### src/rtl/muldiv_unit_if.sv
// Handshake and data bundle between the pipeline controller and the mul/div unit.
// Latency: n/a (wires only).
// Backpressure: controller holds start until it sees busy low.
interface muldiv_unit_if #(
    parameter int WIDTH = 32
);
    logic             flush;
    logic             start;
    logic [2:0]       op;
    logic [WIDTH-1:0] a;
    logic [WIDTH-1:0] b;
    logic             busy;
    logic             done;
    logic             div_by_zero;
    logic [WIDTH-1:0] hi;
    logic [WIDTH-1:0] lo;

    modport master (
        output flush, start, op, a, b,
        input  busy, done, div_by_zero, hi, lo
    );

    modport slave (
        input  flush, start, op, a, b,
        output busy, done, div_by_zero, hi, lo
    );
endinterface

### src/rtl/muldiv_unit.sv
// Iterative MULT/MULTU/DIV/DIVU (one bit per cycle) owning HI/LO, plus MTHI/MTLO.
// Latency: mul/div result and done pulse WIDTH+2 cycles after accept; MTHI/MTLO visible next cycle.
// Backpressure: start is only taken while busy=0; a request made while busy is dropped, not queued.
module muldiv_unit #(
    parameter int WIDTH = 32
) (
    input  logic          clk,
    input  logic          reset,
    muldiv_unit_if.slave  bus
);
    localparam int CNT_W = $clog2(WIDTH + 1);
    localparam logic [2:0] OP_MTHI = 3'b100;
    localparam logic [2:0] OP_MTLO = 3'b101;

    typedef enum logic [1:0] {IDLE, CALC, FIX} state_t;

    state_t             state;
    logic [CNT_W-1:0]   cnt;
    logic [2*WIDTH-1:0] prod;
    logic [WIDTH-1:0]   divisor_mag;
    logic               is_div;
    logic               neg_res;
    logic               neg_dvd;
    logic [WIDTH-1:0]   hi_q;
    logic [WIDTH-1:0]   lo_q;
    logic               busy_q;
    logic               done_q;
    logic               dbz_q;

    logic               op_muldiv;
    logic               op_signed;
    logic               a_neg;
    logic               b_neg;
    logic [WIDTH-1:0]   abs_a;
    logic [WIDTH-1:0]   abs_b;

    assign op_muldiv = ~bus.op[2];
    assign op_signed = ~bus.op[0];
    assign a_neg     = op_signed & bus.a[WIDTH-1];
    assign b_neg     = op_signed & bus.b[WIDTH-1];
    assign abs_a     = a_neg ? -bus.a : bus.a;
    assign abs_b     = b_neg ? -bus.b : bus.b;

    // Multiply: prod = {partial, multiplier}; add into the upper half then shift right.
    logic [WIDTH:0]     mul_sum;
    logic [2*WIDTH-1:0] mul_next;
    assign mul_sum  = {1'b0, prod[2*WIDTH-1:WIDTH]} + (prod[0] ? {1'b0, divisor_mag} : '0);
    assign mul_next = {mul_sum, prod[WIDTH-1:1]};

    // Divide: prod = {remainder, quotient/dividend}; restoring trial subtract per bit.
    logic [WIDTH:0]     div_shift;
    logic [WIDTH:0]     div_diff;
    logic [2*WIDTH-1:0] div_next;
    assign div_shift = prod[2*WIDTH-1:WIDTH-1];
    assign div_diff  = div_shift - {1'b0, divisor_mag};
    assign div_next  = div_diff[WIDTH] ? {div_shift[WIDTH-1:0], prod[WIDTH-2:0], 1'b0}
                                       : {div_diff[WIDTH-1:0],  prod[WIDTH-2:0], 1'b1};

    // Sign fix-up; a zero divisor forces an all-ones quotient, and the remainder
    // re-signed with the dividend's sign reproduces the original dividend.
    logic               b_zero;
    logic [2*WIDTH-1:0] mul_res;
    logic [WIDTH-1:0]   quo_res;
    logic [WIDTH-1:0]   rem_res;
    assign b_zero  = (divisor_mag == '0);
    assign mul_res = neg_res ? -prod : prod;
    assign quo_res = b_zero ? '1 : (neg_res ? -prod[WIDTH-1:0] : prod[WIDTH-1:0]);
    assign rem_res = neg_dvd ? -prod[2*WIDTH-1:WIDTH] : prod[2*WIDTH-1:WIDTH];

    always_ff @(posedge clk) begin
        if (reset) begin
            state       <= IDLE;
            cnt         <= '0;
            prod        <= '0;
            divisor_mag <= '0;
            is_div      <= 1'b0;
            neg_res     <= 1'b0;
            neg_dvd     <= 1'b0;
            hi_q        <= '0;
            lo_q        <= '0;
            busy_q      <= 1'b0;
            done_q      <= 1'b0;
            dbz_q       <= 1'b0;
        end else begin
            done_q <= 1'b0;
            case (state)
                IDLE: begin
                    if (bus.start && !bus.flush) begin
                        if (op_muldiv) begin
                            state       <= CALC;
                            busy_q      <= 1'b1;
                            cnt         <= CNT_W'(WIDTH);
                            prod        <= {{WIDTH{1'b0}}, abs_a};
                            divisor_mag <= abs_b;
                            is_div      <= bus.op[1];
                            neg_res     <= a_neg ^ b_neg;
                            neg_dvd     <= a_neg;
                        end else if (bus.op == OP_MTHI) begin
                            hi_q <= bus.a;
                        end else if (bus.op == OP_MTLO) begin
                            lo_q <= bus.a;
                        end
                    end
                end
                CALC: begin
                    if (bus.flush) begin
                        state  <= IDLE;
                        busy_q <= 1'b0;
                    end else begin
                        prod <= is_div ? div_next : mul_next;
                        cnt  <= cnt - CNT_W'(1);
                        if (cnt == CNT_W'(1)) begin
                            state <= FIX;
                        end
                    end
                end
                FIX: begin
                    state  <= IDLE;
                    busy_q <= 1'b0;
                    if (!bus.flush) begin
                        done_q <= 1'b1;
                        dbz_q  <= is_div & b_zero;
                        if (is_div) begin
                            hi_q <= rem_res;
                            lo_q <= quo_res;
                        end else begin
                            hi_q <= mul_res[2*WIDTH-1:WIDTH];
                            lo_q <= mul_res[WIDTH-1:0];
                        end
                    end
                end
                default: begin
                    state  <= IDLE;
                    busy_q <= 1'b0;
                end
            endcase
        end
    end

    assign bus.busy        = busy_q;
    assign bus.done        = done_q;
    assign bus.div_by_zero = dbz_q;
    assign bus.hi          = hi_q;
    assign bus.lo          = lo_q;
endmodule

### src/flat_wrapper.sv
// flat-port wrapper written by rule: the top's interface ports become plain ports
module muldiv_unit_flat 
#(
    parameter int WIDTH = 32
)
  (clk, reset, bus_flush, bus_start, bus_op, bus_a, bus_b, bus_busy, bus_done, bus_div_by_zero, bus_hi, bus_lo);
  muldiv_unit_if #(.WIDTH(WIDTH)) bus_i ();
  input  logic clk;
  input  logic reset;
  input wire logic [$bits(bus_i.flush)-1:0] bus_flush;
  input wire logic [$bits(bus_i.start)-1:0] bus_start;
  input wire logic [$bits(bus_i.op)-1:0] bus_op;
  input wire logic [$bits(bus_i.a)-1:0] bus_a;
  input wire logic [$bits(bus_i.b)-1:0] bus_b;
  output wire logic [$bits(bus_i.busy)-1:0] bus_busy;
  output wire logic [$bits(bus_i.done)-1:0] bus_done;
  output wire logic [$bits(bus_i.div_by_zero)-1:0] bus_div_by_zero;
  output wire logic [$bits(bus_i.hi)-1:0] bus_hi;
  output wire logic [$bits(bus_i.lo)-1:0] bus_lo;
  assign bus_i.flush = bus_flush;
  assign bus_i.start = bus_start;
  assign bus_i.op = bus_op;
  assign bus_i.a = bus_a;
  assign bus_i.b = bus_b;
  assign bus_busy = bus_i.busy;
  assign bus_done = bus_i.done;
  assign bus_div_by_zero = bus_i.div_by_zero;
  assign bus_hi = bus_i.hi;
  assign bus_lo = bus_i.lo;
  muldiv_unit #(.WIDTH(WIDTH)) u_core (.clk(clk), .reset(reset), .bus(bus_i));
endmodule
### config.mk
export PLATFORM = asap7
export DESIGN_NAME = muldiv_unit_flat
export DESIGN_NICKNAME = d
export VERILOG_FILES = /design/src/rtl/muldiv_unit_if.sv /design/src/rtl/muldiv_unit.sv /design/src/flat_wrapper.sv
export SDC_FILE = /design/constraint.sdc
export NUM_CORES = 1
export LEC_CHECK = 0
export BUFFER_PORTS_ARGS = -buffer_cell BUFx4_ASAP7_75t_R
export CAP_MARGIN = 20
export CORE_MARGIN = 0.5
export CORE_UTILIZATION = 40
export CORNER = BC
export DETAILED_ROUTE_END_ITERATION = 8
export GPL_TIMING_DRIVEN = 0
export PLACE_DENSITY_LB_ADDON = 0.1
export SLEW_MARGIN = 25
export SYNTH_ARGS = -nofsm -noshare
export SYNTH_HDL_FRONTEND = slang
export SYNTH_SLANG_ARGS = --single-unit
### constraint.sdc
# times in ps, capacitances in fF
create_clock -name clk -period 526 [get_ports clk]
set_clock_uncertainty 5 [all_clocks]
set_input_delay 26.3 -clock clk [delete_from_list [all_inputs] [get_ports clk]]
set_output_delay 26.3 -clock clk [all_outputs]
set_load 2 [all_outputs]
-- Word level (Yosys, flattened, before mapping)
Cells that the tools add are included.
- bits in registers: 174
- bits in latches: 0
- memory bits (writable): 0
- ROM bits: 0
- output and inout bits: 67
- word-level logic and storage cells: 97
- memories: 0
- add/subtract/negate cells: 8
- multiply operators: 0
- div/mod/pow operators: 0
- $lt $le $gt $ge: 0
- equality and inequality tests: 15
- shift-type cells: 0
- muxes and demuxes: 40
- bitwise logic cells: 8
- reduce and logical (&&, ||, !) cells: 14
- operators with widths (operator ; number):
    32-bit 2-to-1 mux ; 17
    64-bit 2-to-1 mux ; 6
    32-bit negator ; 4
    32-bit one-hot mux with 2 select lines ; 2
    64-bit one-hot mux with 2 select lines ; 1
    64-bit negator ; 1
    32-bit by 33-bit adder with 33-bit output ; 1
    33-bit by 32-bit subtractor with 33-bit output ; 1
    32-bit zero test ; 1
    6-bit 2-to-1 mux ; 3
    2-bit != test, second input constant ; 6
    6-bit one-hot mux with 2 select lines ; 1
    3-bit AND reduction ; 3
    2-bit 2-to-1 mux ; 4
    3-bit equality test, second input constant ; 2
    6-bit by 1-bit equality test with 1-bit output, second input constant ; 1
    2-bit by 1-bit != test with 1-bit output, second input constant ; 3
    6-bit AND reduction ; 1
    6-bit by 1-bit subtractor with 6-bit output, second input constant ; 1
    5-bit AND reduction ; 1
    1-bit 2-to-1 mux ; 4
    1-bit inverter ; 4
    2-bit one-hot mux with 2 select lines ; 1
    4-bit AND reduction ; 1
    other kinds (12) ; 15

-- Longest topological paths before layout
Gate-level depths: netlist (run 1).
- depth in word-level cells: 6
- mapped depth: 17
- mapped depth without buffers: 12

-- Worst setup path before layout (run 1)
OpenSTA, ideal clock, no wires.
- path kind: reg-to-reg
- start point: register u_core.prod[0]
- end point: register u_core.prod[57]
- arrival time: 403.5 ps
- data required time: 505.9 ps
- setup slack: 102.4 ps
- cell stages (with the launch flop): 18
- path buffers: 5
- period minus slack after synthesis: 423.6 ps
- cells stage by stage: DFFHQNx1 BUFx2 BUFx2 BUFx2 BUFx2 BUFx2 OR3x1 FAx1 INVx1 AO21x1 AO221x1 AO21x1 AO21x1 AO211x2 AND3x1 OAI21x1 AO211x2 OA31x2
- cells in the longest elaborated chain, start to end: 5
- RTL lines (element ; line ; source):
    from (decl) ; muldiv_unit.sv:19 ; logic [2*WIDTH-1:0] prod;
    from (signal assigned) ; muldiv_unit.sv:93 ; prod <= {{WIDTH{1'b0}}, abs_a};
    from (signal assigned) ; muldiv_unit.sv:110 ; prod <= is_div ? div_next : mul_next;
    32-bit 2-to-1 mux ; muldiv_unit.sv:47 ; assign mul_sum = {1'b0, prod[2*WIDTH-1:WIDTH]} + (prod[0] ? {1'b0, divisor_mag} : '0);
    32-bit by 33-bit adder with 33-bit output ; muldiv_unit.sv:47 ;
    64-bit 2-to-1 mux ; muldiv_unit.sv:110 ;
    64-bit 2-to-1 mux ; muldiv_unit.sv:106 ; if (bus.flush) begin
    64-bit one-hot mux with 2 select lines ; muldiv_unit.sv:86 ; case (state)
No other way between the ends. The select of a mux whose other input is x is not followed.
A chain may end at the register's enable or synchronous reset.

-- Worst setup path after layout (run 1)
- start point: register u_core.prod[0]
- end point: register u_core.prod[59]
Same word-level chain as after synthesis.

==> impl_metrics.ini, run 1 <==
[place]
dp_slack_ps = 30.0
place_area_um2 = 299
portBuffers = 134
place.gp.congestion = 0.661
dp_hpwl_mm = 8.29

[floorplan]
die_y_um = 27.4
pin_count = 138
die_w_um = 27.4
dieArea_um2 = 749
core_um2 = 689
start_util_pct = 40.4
rows = 97

[timing]
hold_viol = 0
slew_violations = 0
timing.final.ws_setup_ps = 11.4
setup_tns_ps = 0
rsz0062_at_grt = no
period_share_pct = 97.8
max_freq_mhz = 1940
worst_pin_slew_ps = 84.4
setup_viol = 0
relSlewSlack_pct = 73.6
finalCriticalPeriod_ps = 515

[grt]
grt_overflow = 0
first_global_vias = 21058
grt.total_usage_pct = 16.2
grt_start_max_net_pins = 21
grt_pass1_wl_mm = 14.3

[logic_synthesis]
synth-xor-area-share_pct = 14.1
synthSimpleGateAreaFrac_pct = 24.9
syn_area_per_cell_um2 = 0.115
seq_area_frac_synth_pct = 18.3
synth_comb_area_leader = compound AO/OA/AOI/OAI gates
async_flop_share_pct = 0
synth-main-ff-cell = DFFHQNx1
synth_nets = 2480
syn-cell-area_um2 = 278
yosysWarnings = 1
yosysUniqueCellTypes = 40
synth-seq-cells = 174
synth_compound_gate_area_share_pct = 32.9
post_synth_fa_ha_maj_area_fraction_pct = 1.42
syn_inst = 2407

[clocking]
cts_tree = built
clk_pin_slew_ps = 16
clock_latency_ps = 69
numCtsBuffers = 17
htree_levels = 4
cts-root-buf = BUFx8
cts_setup_buffers = 0
cts_resized = 0
clockBufferDepth = 2
cts.sinks = 174

[power]
power.density_nw_per_um2 = 5450
power_leakage_nw = 236
peakVddDrop_uv = 3560
p_total_w = 0.00170

[job]
drv_cap = 0

[critical_path]
slowest_delay_ps = 38
worstSetupPathType = flip-flop to flip-flop
arrival_ps = 557
cp-end-kind = flip-flop
critPathMostFrequentCell = BUFx2
slowest_stage = OR3x1
cp_num_buf_inv = 6
crit_chain = BUFx2 > BUFx2 > BUFx2 > BUFx2 > BUFx2 > OR3x1 > FAx1 > INVx1 > AO21x1 > AO221x1 > AO21x1 > OAI21x1 > AOI21x1 > OA211x2 > XOR2x2 > OA211x2 > OAI22x1
critPathLaunchType = flip-flop
cp_max_fo = 10
cp_data_required_time_ps = 569
cpLargestDelayFamily = buffers and inverters

[layout]
post_route_cells_drive_above_1_share_pct = 49.1
multiInputGateArea_um2 = 204
syn_to_final_growth_pct = 12.3
n_fill_cell = 3726
final_area_um2 = 312
diodes = 0
final_nets = 2691
seqCellArea_um2 = 50.7

[drt]
ant_nets = 0
wirelength_mm = 10.5
drtIter0Drc = 723
vias = 25617
post_drt_wl_per_cell_um = 3.64
drt-vias-per-instance = 8.91
drc = 0
firstDrtPassIters = 4

[worst_hold_path]
min_path_type = primary input to flip-flop

[status]
status = finished, final reports clean
==> routing by layer <==
metal / up-vias / wire length [um] / global-route usage (%)
M6: 2 / 0 / 0
M5: 4 / 222 / 2.73
M7: - / 2 / 0
M2: 14261 / 4280 / 41.0
M4: 215 / 1300 / 5.29
M3: 2177 / 4660 / 30.0
M1: 8958 / - / -
==> cell usage after synthesis (all sizes together) (27+ instances only) <==
| cell type | count | area (um2) |
|---|---|---|
| AO32 | 28 | 3.27 |
| AND3 | 92 | 8.05 |
| OR3 | 96 | 8.40 |
| AND2 | 168 | 14.7 |
| NAND2 | 120 | 10.5 |
| XOR2 | 49 | 7.86 |
| OR4 | 41 | 4.18 |
| INV | 180 | 7.87 |
| BUF | 212 | 15.5 |
| AND4 | 42 | 4.29 |
| OA211 | 156 | 18.2 |
| MAJ | 27 | 3.54 |
| OAI21 | 33 | 3.85 |
| AO21 | 280 | 24.5 |
| OA21 | 136 | 13.9 |
| NOR2 | 76 | 6.65 |
| AOI21 | 42 | 4.90 |
| AO221 | 35 | 5.10 |
| DFFHQN | 174 | 50.7 |
| OR2 | 76 | 6.65 |
| XNOR2 | 196 | 31.4 |
==> final cells by class <==
cell class / count / share of cell area [%]
multi-input cells: 1841 / 65.3
flip-flops and latches: 174 / 16.3
repair buffers: 192 / 5.74
plain buffers: 212 / 4.96
inverters: 180 / 2.52
well taps: 243 / 2.27
clock buffers: 17 / 1.70
clock inverters: 15 / 1.23
==> logic make-up (layout without fill, tap and decap cells) <==
logic type               after synthesis  count (layout)
AND/OR/NAND/NOR                      756             756
flip-flops                           174             174
XOR/XNOR                             245             245
AO/OA/AOI/OAI                        811             811
buffers and inverters                392             616
adder cells (fa/ha/maj)               29              29
==> flip-flops by register name, indices dropped and copies added (netlist names) <==
signal                  flops
u_core.bus.busy             1
u_core.divisor_mag         32
u_core.bus.div_by_zero      1
u_core.neg_res              1
u_core.is_div               1
u_core.bus.done             1
u_core.prod                64
u_core.cnt                  6
u_core.bus.hi              32
u_core.neg_dvd              1
u_core.state                2
u_core.bus.lo              32
==> worst register-to-register path, stage by stage (launching register included) <==
cell and delay, ps:
DFFHQNx1 35, BUFx2 21, BUFx2 32, BUFx2 45, BUFx2 37, BUFx2 36, OR3x1 49, FAx1 27
INVx1 18, AO21x1 18, AO221x1 26, AO21x1 25, OAI21x1 21, AOI21x1 22, OA211x2 28, XOR2x2 19
OA211x2 23, OAI22x1 11
==> cell usage in the layout (no fill, tap or decap), types with 8 or more instances in the layout <==
cell / instances
XOR2x2: 49
AOI21x1: 42
AO221x1: 35
AND5x1: 23
OR2x2: 76
OA21x2: 136
NAND2x1: 120
NOR2x1: 76
BUFx16f: 16
OAI21x1: 33
AOI211x1: 26
XNOR2x2: 196
OA31x2: 8
AO21x1: 280
AND4x1: 42
AO22x1: 12
OR4x1: 41
INVx1: 180
AO32x1: 28
AO211x2: 8
OR3x1: 96
OR5x1: 9
OAI22x1: 11
OA22x2: 15
OA211x2: 156
DFFHQNx1: 174
NAND3x1: 10
AND3x1: 92
MAJx2: 27
AO31x2: 8
BUFx4: 134
BUFx2: 268
AND2x2: 168
==> power breakdown <==
group / switching (W) / internal [W] / total (W) / leakage, nW
logic: 0.000275 / 0.000264 / 0.000539 / 200
registers: 0.0000163 / 0.000523 / 0.000539 / 28.6
clock network: 0.000296 / 0.000326 / 0.000622 / 7.25
total: 0.000588 / 0.00111 / 0.00170 / 236
==> path summary, 6_finish.rpt <==
kind | startpoint | to | slack, ps | depth (start not counted)
worst max-delay path | u_core.prod[0] | u_core.prod[59] | 11 | 17
worst min-delay path | bus_b[17] | u_core.divisor_mag[17] | 3 | 3
worst max register to register | u_core.prod[0] | u_core.prod[59] | 11 | 17
worst min register to register | u_core.bus.hi[11] | u_core.bus.hi[11] | 36 | 1
==> what timing repair did <==
action | 4_1_cts | 5_1_grt
hold buffers | 58 | 0
hold endpoints to repair | 53 | 0
setup endpoints to repair | 0 | 0
==> metrics by stage <==
stage          hold slack, ps  instances  utilization (%)
2_1_floorplan            26.8       2407                -
3_3_place_gp             35.5       2784             43.4
3_5_place_dp             35.6       2784             43.4
4_1_cts                0.0109       2874             45.3
5_1_grt                 0.417       2874             45.3
6_report                 3.13       2874             45.3
Power figures use the tool's default switching activity.
==> run 2, diff against run 1 <==
--- a/config.mk
+++ b/config.mk
@@ -5,6 +5,7 @@
 export SDC_FILE = /design/constraint.sdc
 export NUM_CORES = 1
 export LEC_CHECK = 0
+export ABC_AREA = 1
 export BUFFER_PORTS_ARGS = -buffer_cell BUFx4_ASAP7_75t_R
 export CAP_MARGIN = 20
 export CORE_MARGIN = 0.5
==> impl_metrics.ini, run 2 <==
[status]
status = finished, final reports clean

[critical_path]
cp_data_required_time_ps = 567
cp_max_fo = 10
critPathLaunchType = flip-flop
arrival_ps = 420
cp-end-kind = flip-flop
worstSetupPathType = flip-flop to flip-flop

[power]
power.switching_w = 0.000626
power.share.combinational_pct = 35.0
switching_share_pct = 34.5
power_frac_seq_pct = 30.0
internal_power_w = 0.00119
power.density_nw_per_um2 = 5170
power_frac_clock_pct = 35.0
peakVddDrop_uv = 4020
power_leakage_nw = 254

[logic_synthesis]
yosysUniqueCellTypes = 41
yosys.area.top_type = DFFHQNx1
yosysTopAreaCellShare_pct = 16.1
synth-seq-cells = 174
async_flop_share_pct = 0
syn_inst = 2945
synthTopCellsByArea = DFFHQNx1 (16%), AOI21x1 (11%), OAI21x1 (9.2%), NAND2x1 (9.1%), AO21x1 (8.3%)
synthTopCellsByCount = INVx1 (367), NAND2x1 (327), AOI21x1 (305)
synth_comb_area_leader = compound AO/OA/AOI/OAI gates
synth-xor-area-share_pct = 7.63
yosysWarnings = 1
synth_nets = 3018
post_synth_fa_ha_maj_area_fraction_pct = 0.130
seq_area_frac_synth_pct = 16.1
synth_most_common_cell = INVx1
synthSimpleGateAreaFrac_pct = 27.5
synth-main-ff-cell = DFFHQNx1
syn_area_per_cell_um2 = 0.107
synth_compound_gate_area_share_pct = 37.5
syn-cell-area_um2 = 314

[layout]
final_nets = 3268
syn_to_final_growth_pct = 11.5
top_register = u_core.prod
final_cell_mix = INVx1 (367), NAND2x1 (327), AOI21x1 (305)
largest_reg_flops = 64
final_area_um2 = 351
n_fill_cell = 4327
final_common_cell = INVx1
diodes = 0
post_route_cells_drive_above_1_share_pct = 30.5

[drt]
ant_nets = 0
vias = 27340
drtIter0Drc = 404
drt-vias-per-instance = 7.89
wirelength_mm = 10.8
drt-m2-wl_mm = 4.14
post_drt_wl_per_cell_um = 3.11
drc = 0
wl_m3_mm = 5.32
firstDrtPassIters = 4
route.m4.wl_um = 924

[floorplan]
rows = 103
die_w_um = 29.0
die_y_um = 29.0
pin_count = 138
start_util_pct = 40.4
core_um2 = 778
dieArea_um2 = 843

[clocking]
numCtsBuffers = 17
cts-root-buf = BUFx8
clock_latency_ps = 66
htree_levels = 4
cts_tree = built
clk_pin_slew_ps = 13
clockBufferDepth = 2
cts_resized = 0
cts.sinks = 174

[timing]
setup_tns_ps = 0
finalCriticalPeriod_ps = 379
relSlewSlack_pct = 73.5
max_freq_mhz = 2640
setup_viol = 0
worst_pin_slew_ps = 84.9
rsz0062_at_grt = no
period_share_pct = 72.0
hold_viol = 0
slew_violations = 0

[grt]
grt_start_max_net_pins = 17
grt_util_m3_pct = 31.8
grt.total_usage_pct = 15.3
m2_usage_pct = 35.3
grtUsagem4_pct = 2.91
grt_busiest_layer = M2
grt_overflow = 0
first_global_vias = 23891
grt_pass1_wl_mm = 15.1

[place]
dp_hpwl_mm = 9.04
place_area_um2 = 336
portBuffers = 135
place.gp.congestion = 0.619

[worst_hold_path]
min_path_type = primary input to flip-flop

[job]
drv_cap = 0
[run 2: changes by cell type after synthesis, moves of 67 or more]
| cell | change |
|---|---|
| AOI21x1 | +263 |
| AND2x2 | -67 |
| INVx1 | +187 |
| OR3x1 | -81 |
| NOR2x1 | +186 |
| OA211x2 | -144 |
| OA21x2 | +73 |
| NAND2x1 | +207 |
| OAI21x1 | +216 |
| BUFx2 | -77 |
| OR2x2 | -68 |
| XNOR2x2 | -162 |
[run 2: layout make-up]
| type | count | area [um2] | area share, % |
|---|---|---|---|
| Timing Repair Buffer | 231 | 20.8 | 5.92 |
| Buffer | 194 | 17.0 | 4.85 |
| Inverter | 396 | 17.8 | 5.09 |
| Tap cell | 258 | 7.52 | 2.15 |
| Clock inverter | 7 | 0.948 | 0.270 |
| Multi-Input combinational cell | 2181 | 229 | 65.3 |
| Sequential cell | 174 | 50.7 | 14.5 |
| Clock buffer | 25 | 6.98 | 1.99 |
[run 2: power by group through the flow]
stage | Combinational [W] | Clock [W] | Sequential [W]
after CTS | 0.000631 | 0.000641 | 0.000543
after floorplan | 0.000502 | 0 | 0.000555
after global routing | 0.000655 | 0.000657 | 0.000544
after global placement | 0.000611 | 0 | 0.000558
final | 0.000634 | 0.000635 | 0.000543
after detailed placement | 0.000613 | 0 | 0.000558
[run 2: routing by layer]
metal / part of all wire, % / vias up
M7: 0 / -
M6: 0 / 0
M5: 3.6 / 0
M4: 8.6 / 191
M3: 49 / 1621
M2: 38 / 15349
M1: - / 10179
[run 2: kinds of logic after synthesis]
logic type	after synthesis
AOI/OAI and AO/OA	1100
and+or+nand+nor	930
buffers and inverters	590
DFF	174
xor gates and xnor gates	149
adders and majority gates	2
[run 2: stage by stage]
step	util [%]	hold slack, ps	worst slack, ps	power (W)	cells
6_report	45.1	4.04	147	0.00181	3466
5_1_grt	45.1	1.26	135	0.00186	3466
4_1_cts	45.1	0.0658	150	0.00181	3466
3_5_place_dp	43.2	40.3	162	0.00117	3338
3_3_place_gp	43.2	40.5	163	0.00117	3338
2_1_floorplan	-	25.2	205	0.00106	2945
[run 2: repair_timing]
| item | CTS | global route |
|---|---|---|
| hold endpoints to repair | 88 | 0 |
| setup buffers | 0 | 0 |
| setup endpoints to repair | 0 | 0 |
| hold buffers | 96 | 0 |
[run 2: critical path, cell delays in order (launching register included)]
cell and delay, ps:
DFFHQNx1 56, INVx1 17, NAND2x1 15, INVx1 13
FAx1 28, INVx1 18, NOR2x1 12, OAI21x1 12
OAI21x1 22, NAND2x1 11, AOI21x1 22, OAI21x1 14
NAND2x2 28, BUFx6f 24, OAI21x1 19, AOI21x1 12
NAND2x1 12, AOI21x1 10
[run 2: final timing paths]
kind | startpoint | endpoint | slack (ps) | cells past startpoint
worst max-delay path | u_core.divisor_mag[0] | u_core.prod[63] | 147 | 17
worst min register to register | u_core.bus.hi[17] | u_core.bus.hi[17] | 41 | 2
worst min-delay path | bus_op[0] | u_core.prod[31] | 4 | 4
worst max register to register | u_core.divisor_mag[0] | u_core.prod[63] | 147 | 17
==> run 3, diff against run 2 <==
--- a/config.mk
+++ b/config.mk
@@ -5,7 +5,7 @@
 export SDC_FILE = /design/constraint.sdc
 export NUM_CORES = 1
 export LEC_CHECK = 0
-export ABC_AREA = 1
+export ABC_AREA = 0
 export BUFFER_PORTS_ARGS = -buffer_cell BUFx4_ASAP7_75t_R
 export CAP_MARGIN = 20
 export CORE_MARGIN = 0.5
==> constraint.sdc (replaced) <==
# times in ps, capacitances in fF
create_clock -name clk -period 320 [get_ports clk]
set_clock_uncertainty 5 [all_clocks]
set_input_delay 16 -clock clk [delete_from_list [all_inputs] [get_ports clk]]
set_output_delay 16 -clock clk [all_outputs]
set_load 2 [all_outputs]
==> impl_metrics.ini, run 3 (synthesis results as in run 1) <==
[drt]
drtIter0Drc = 684
firstDrtPassIters = 7
route.m4.wl_mm = 1.52
drc = 0
post_drt_wl_per_cell_um = 3.60
drt-m2-wl_mm = 4.19
wl_m3_mm = 4.86
ant_nets = 0
wirelength_mm = 10.8
drt-vias-per-instance = 8.84
vias = 26520

[power]
peakVddDrop_uv = 6280
internal_power_w = 0.00194
power.share.combinational_pct = 33.3
power_frac_seq_pct = 30.0
power.switching_w = 0.00101
p_total_w = 0.00296
switching_share_pct = 34.2
power_leakage_nw = 257
power_frac_clock_pct = 36.7
power.density_nw_per_um2 = 8980

[layout]
largest_reg_flops = 64
syn_to_final_growth_pct = 18.5
diodes = 0
final_nets = 2816
top_register = u_core.prod
final_common_cell = BUFx2
final_cell_mix = BUFx2 (313), AO21x1 (278), XNOR2x2 (196)
post-route-util_pct = 47.8
post_route_cells_drive_above_1_share_pct = 52.6

[grt]
grt_start_max_net_pins = 22
first_global_vias = 22188
grt_overflow = 0
grt_pass1_wl_mm = 14.8
grt.total_usage_pct = 16.7

[place]
portBuffers = 134
dp_hpwl_mm = 8.25
place.gp.congestion = 0.645

[clocking]
cts.sinks = 174
clock_latency_ps = 67
clk_pin_slew_ps = 14
cts-root-buf = BUFx8
htree_levels = 4
clockBufferDepth = 2
numCtsBuffers = 17
cts_tree = built

[timing]
hold_viol = 0
worst_pin_slew_ps = 83.0
whs_ps = 4.23
period_share_pct = 117
slew_violations = 0
finalCriticalPeriod_ps = 374
relSlewSlack_pct = 74.1
max_freq_mhz = 2670
setup_viol = 33
timing.final.ws_setup_ps = -54.0
rsz0062_at_grt = yes

[critical_path]
cp_max_fo = 7
arrival_ps = 417
cp_data_required_time_ps = 363
cp-end-kind = flip-flop
worstSetupPathType = flip-flop to flip-flop
critPathLaunchType = flip-flop

[floorplan]
die_w_um = 27.4
die_y_um = 27.4
core_um2 = 689
rows = 97
dieArea_um2 = 749
start_util_pct = 40.4
pin_count = 138

[status]
violations = setup timing
status = finished with violations

[worst_hold_path]
min_path_type = primary input to flip-flop

[job]
drv_cap = 0
run 3: worst max-delay path: stages (launching register included):
cell and delay, ps:
DFFHQNx2 45, INVx2 9, AND2x4 15, FAx1 17, MAJx2 26, OA211x2 26, OA211x2 24, OR3x2 31
AO221x1 26, BUFx6f 16, AND3x4 29, BUFx12f 18, OA211x2 22, AO221x1 24, OAI22x1 11
run 3: layout make-up:
class,instances,area [um2]
clock buffers,18,5.74
repair buffers,320,28.8
plain buffers,209,17.5
clock inverters,14,4.34
well taps,243,7.09
multi-input cells,1841,207
inverters,180,7.98
flip-flops and latches,174,50.8
fillers,3797,359
run 3: path summary, 6_finish.rpt:
| kind | start | end | slack, ps | cells past startpoint |
|---|---|---|---|---|
| worst min-delay path | bus_b[26] | u_core.divisor_mag[26] | 4 | 4 |
| worst min register to register | u_core.bus.hi[11] | u_core.bus.hi[11] | 36 | 1 |
| worst max-delay path | u_core.divisor_mag[0] | u_core.prod[38] | -54 | 14 |
| worst max register to register | u_core.divisor_mag[0] | u_core.prod[38] | -54 | 14 |
run 3: power groups by stage:
stage          registers, W  logic, W  clock network [W]
2_1_floorplan      0.000909  0.000685                  0
3_3_place_gp       0.000913  0.000869                  0
3_5_place_dp       0.000913  0.000872                  0
4_1_cts            0.000887  0.000958            0.00109
5_1_grt            0.000888   0.00100            0.00112
6_report           0.000888  0.000985            0.00108
run 3: through the flow:
| stage | worst slack [ps] | instances | area [um2] | TNS (ps) |
|---|---|---|---|---|
| final | -54.0 | 2999 | 329 | -1391 |
| after detailed placement | -88.4 | 2784 | 301 | -3590 |
| after global placement | -89.7 | 2784 | 301 | -3614 |
| after CTS | -55.1 | 2989 | 327 | -1424 |
| after floorplan | -46.9 | 2407 | 280 | -939 |
| after global routing | -60.9 | 2999 | 329 | -1617 |
run 3: routing by layer:
metal  track usage [%]  up-vias  share of wire [%]
M2                41.4    14724                 39
M7                   0        -                  0
M6                   0        0              0.083
M4                6.15      238                 14
M5                2.76        6                2.0
M1                   -     9206                  -
M3                31.2     2346                 45
run 3: what timing repair did:
item / 4_1_cts / 5_1_grt
endpoints found under the setup margin: 70 / 57
setup buffers: 44 / 10
hold buffers: 130 / 0
endpoints found under the hold margin: 93 / 0
gates cloned: 2 / 0
gates resized for setup: 53 / 24
pin swaps: 27 / 23
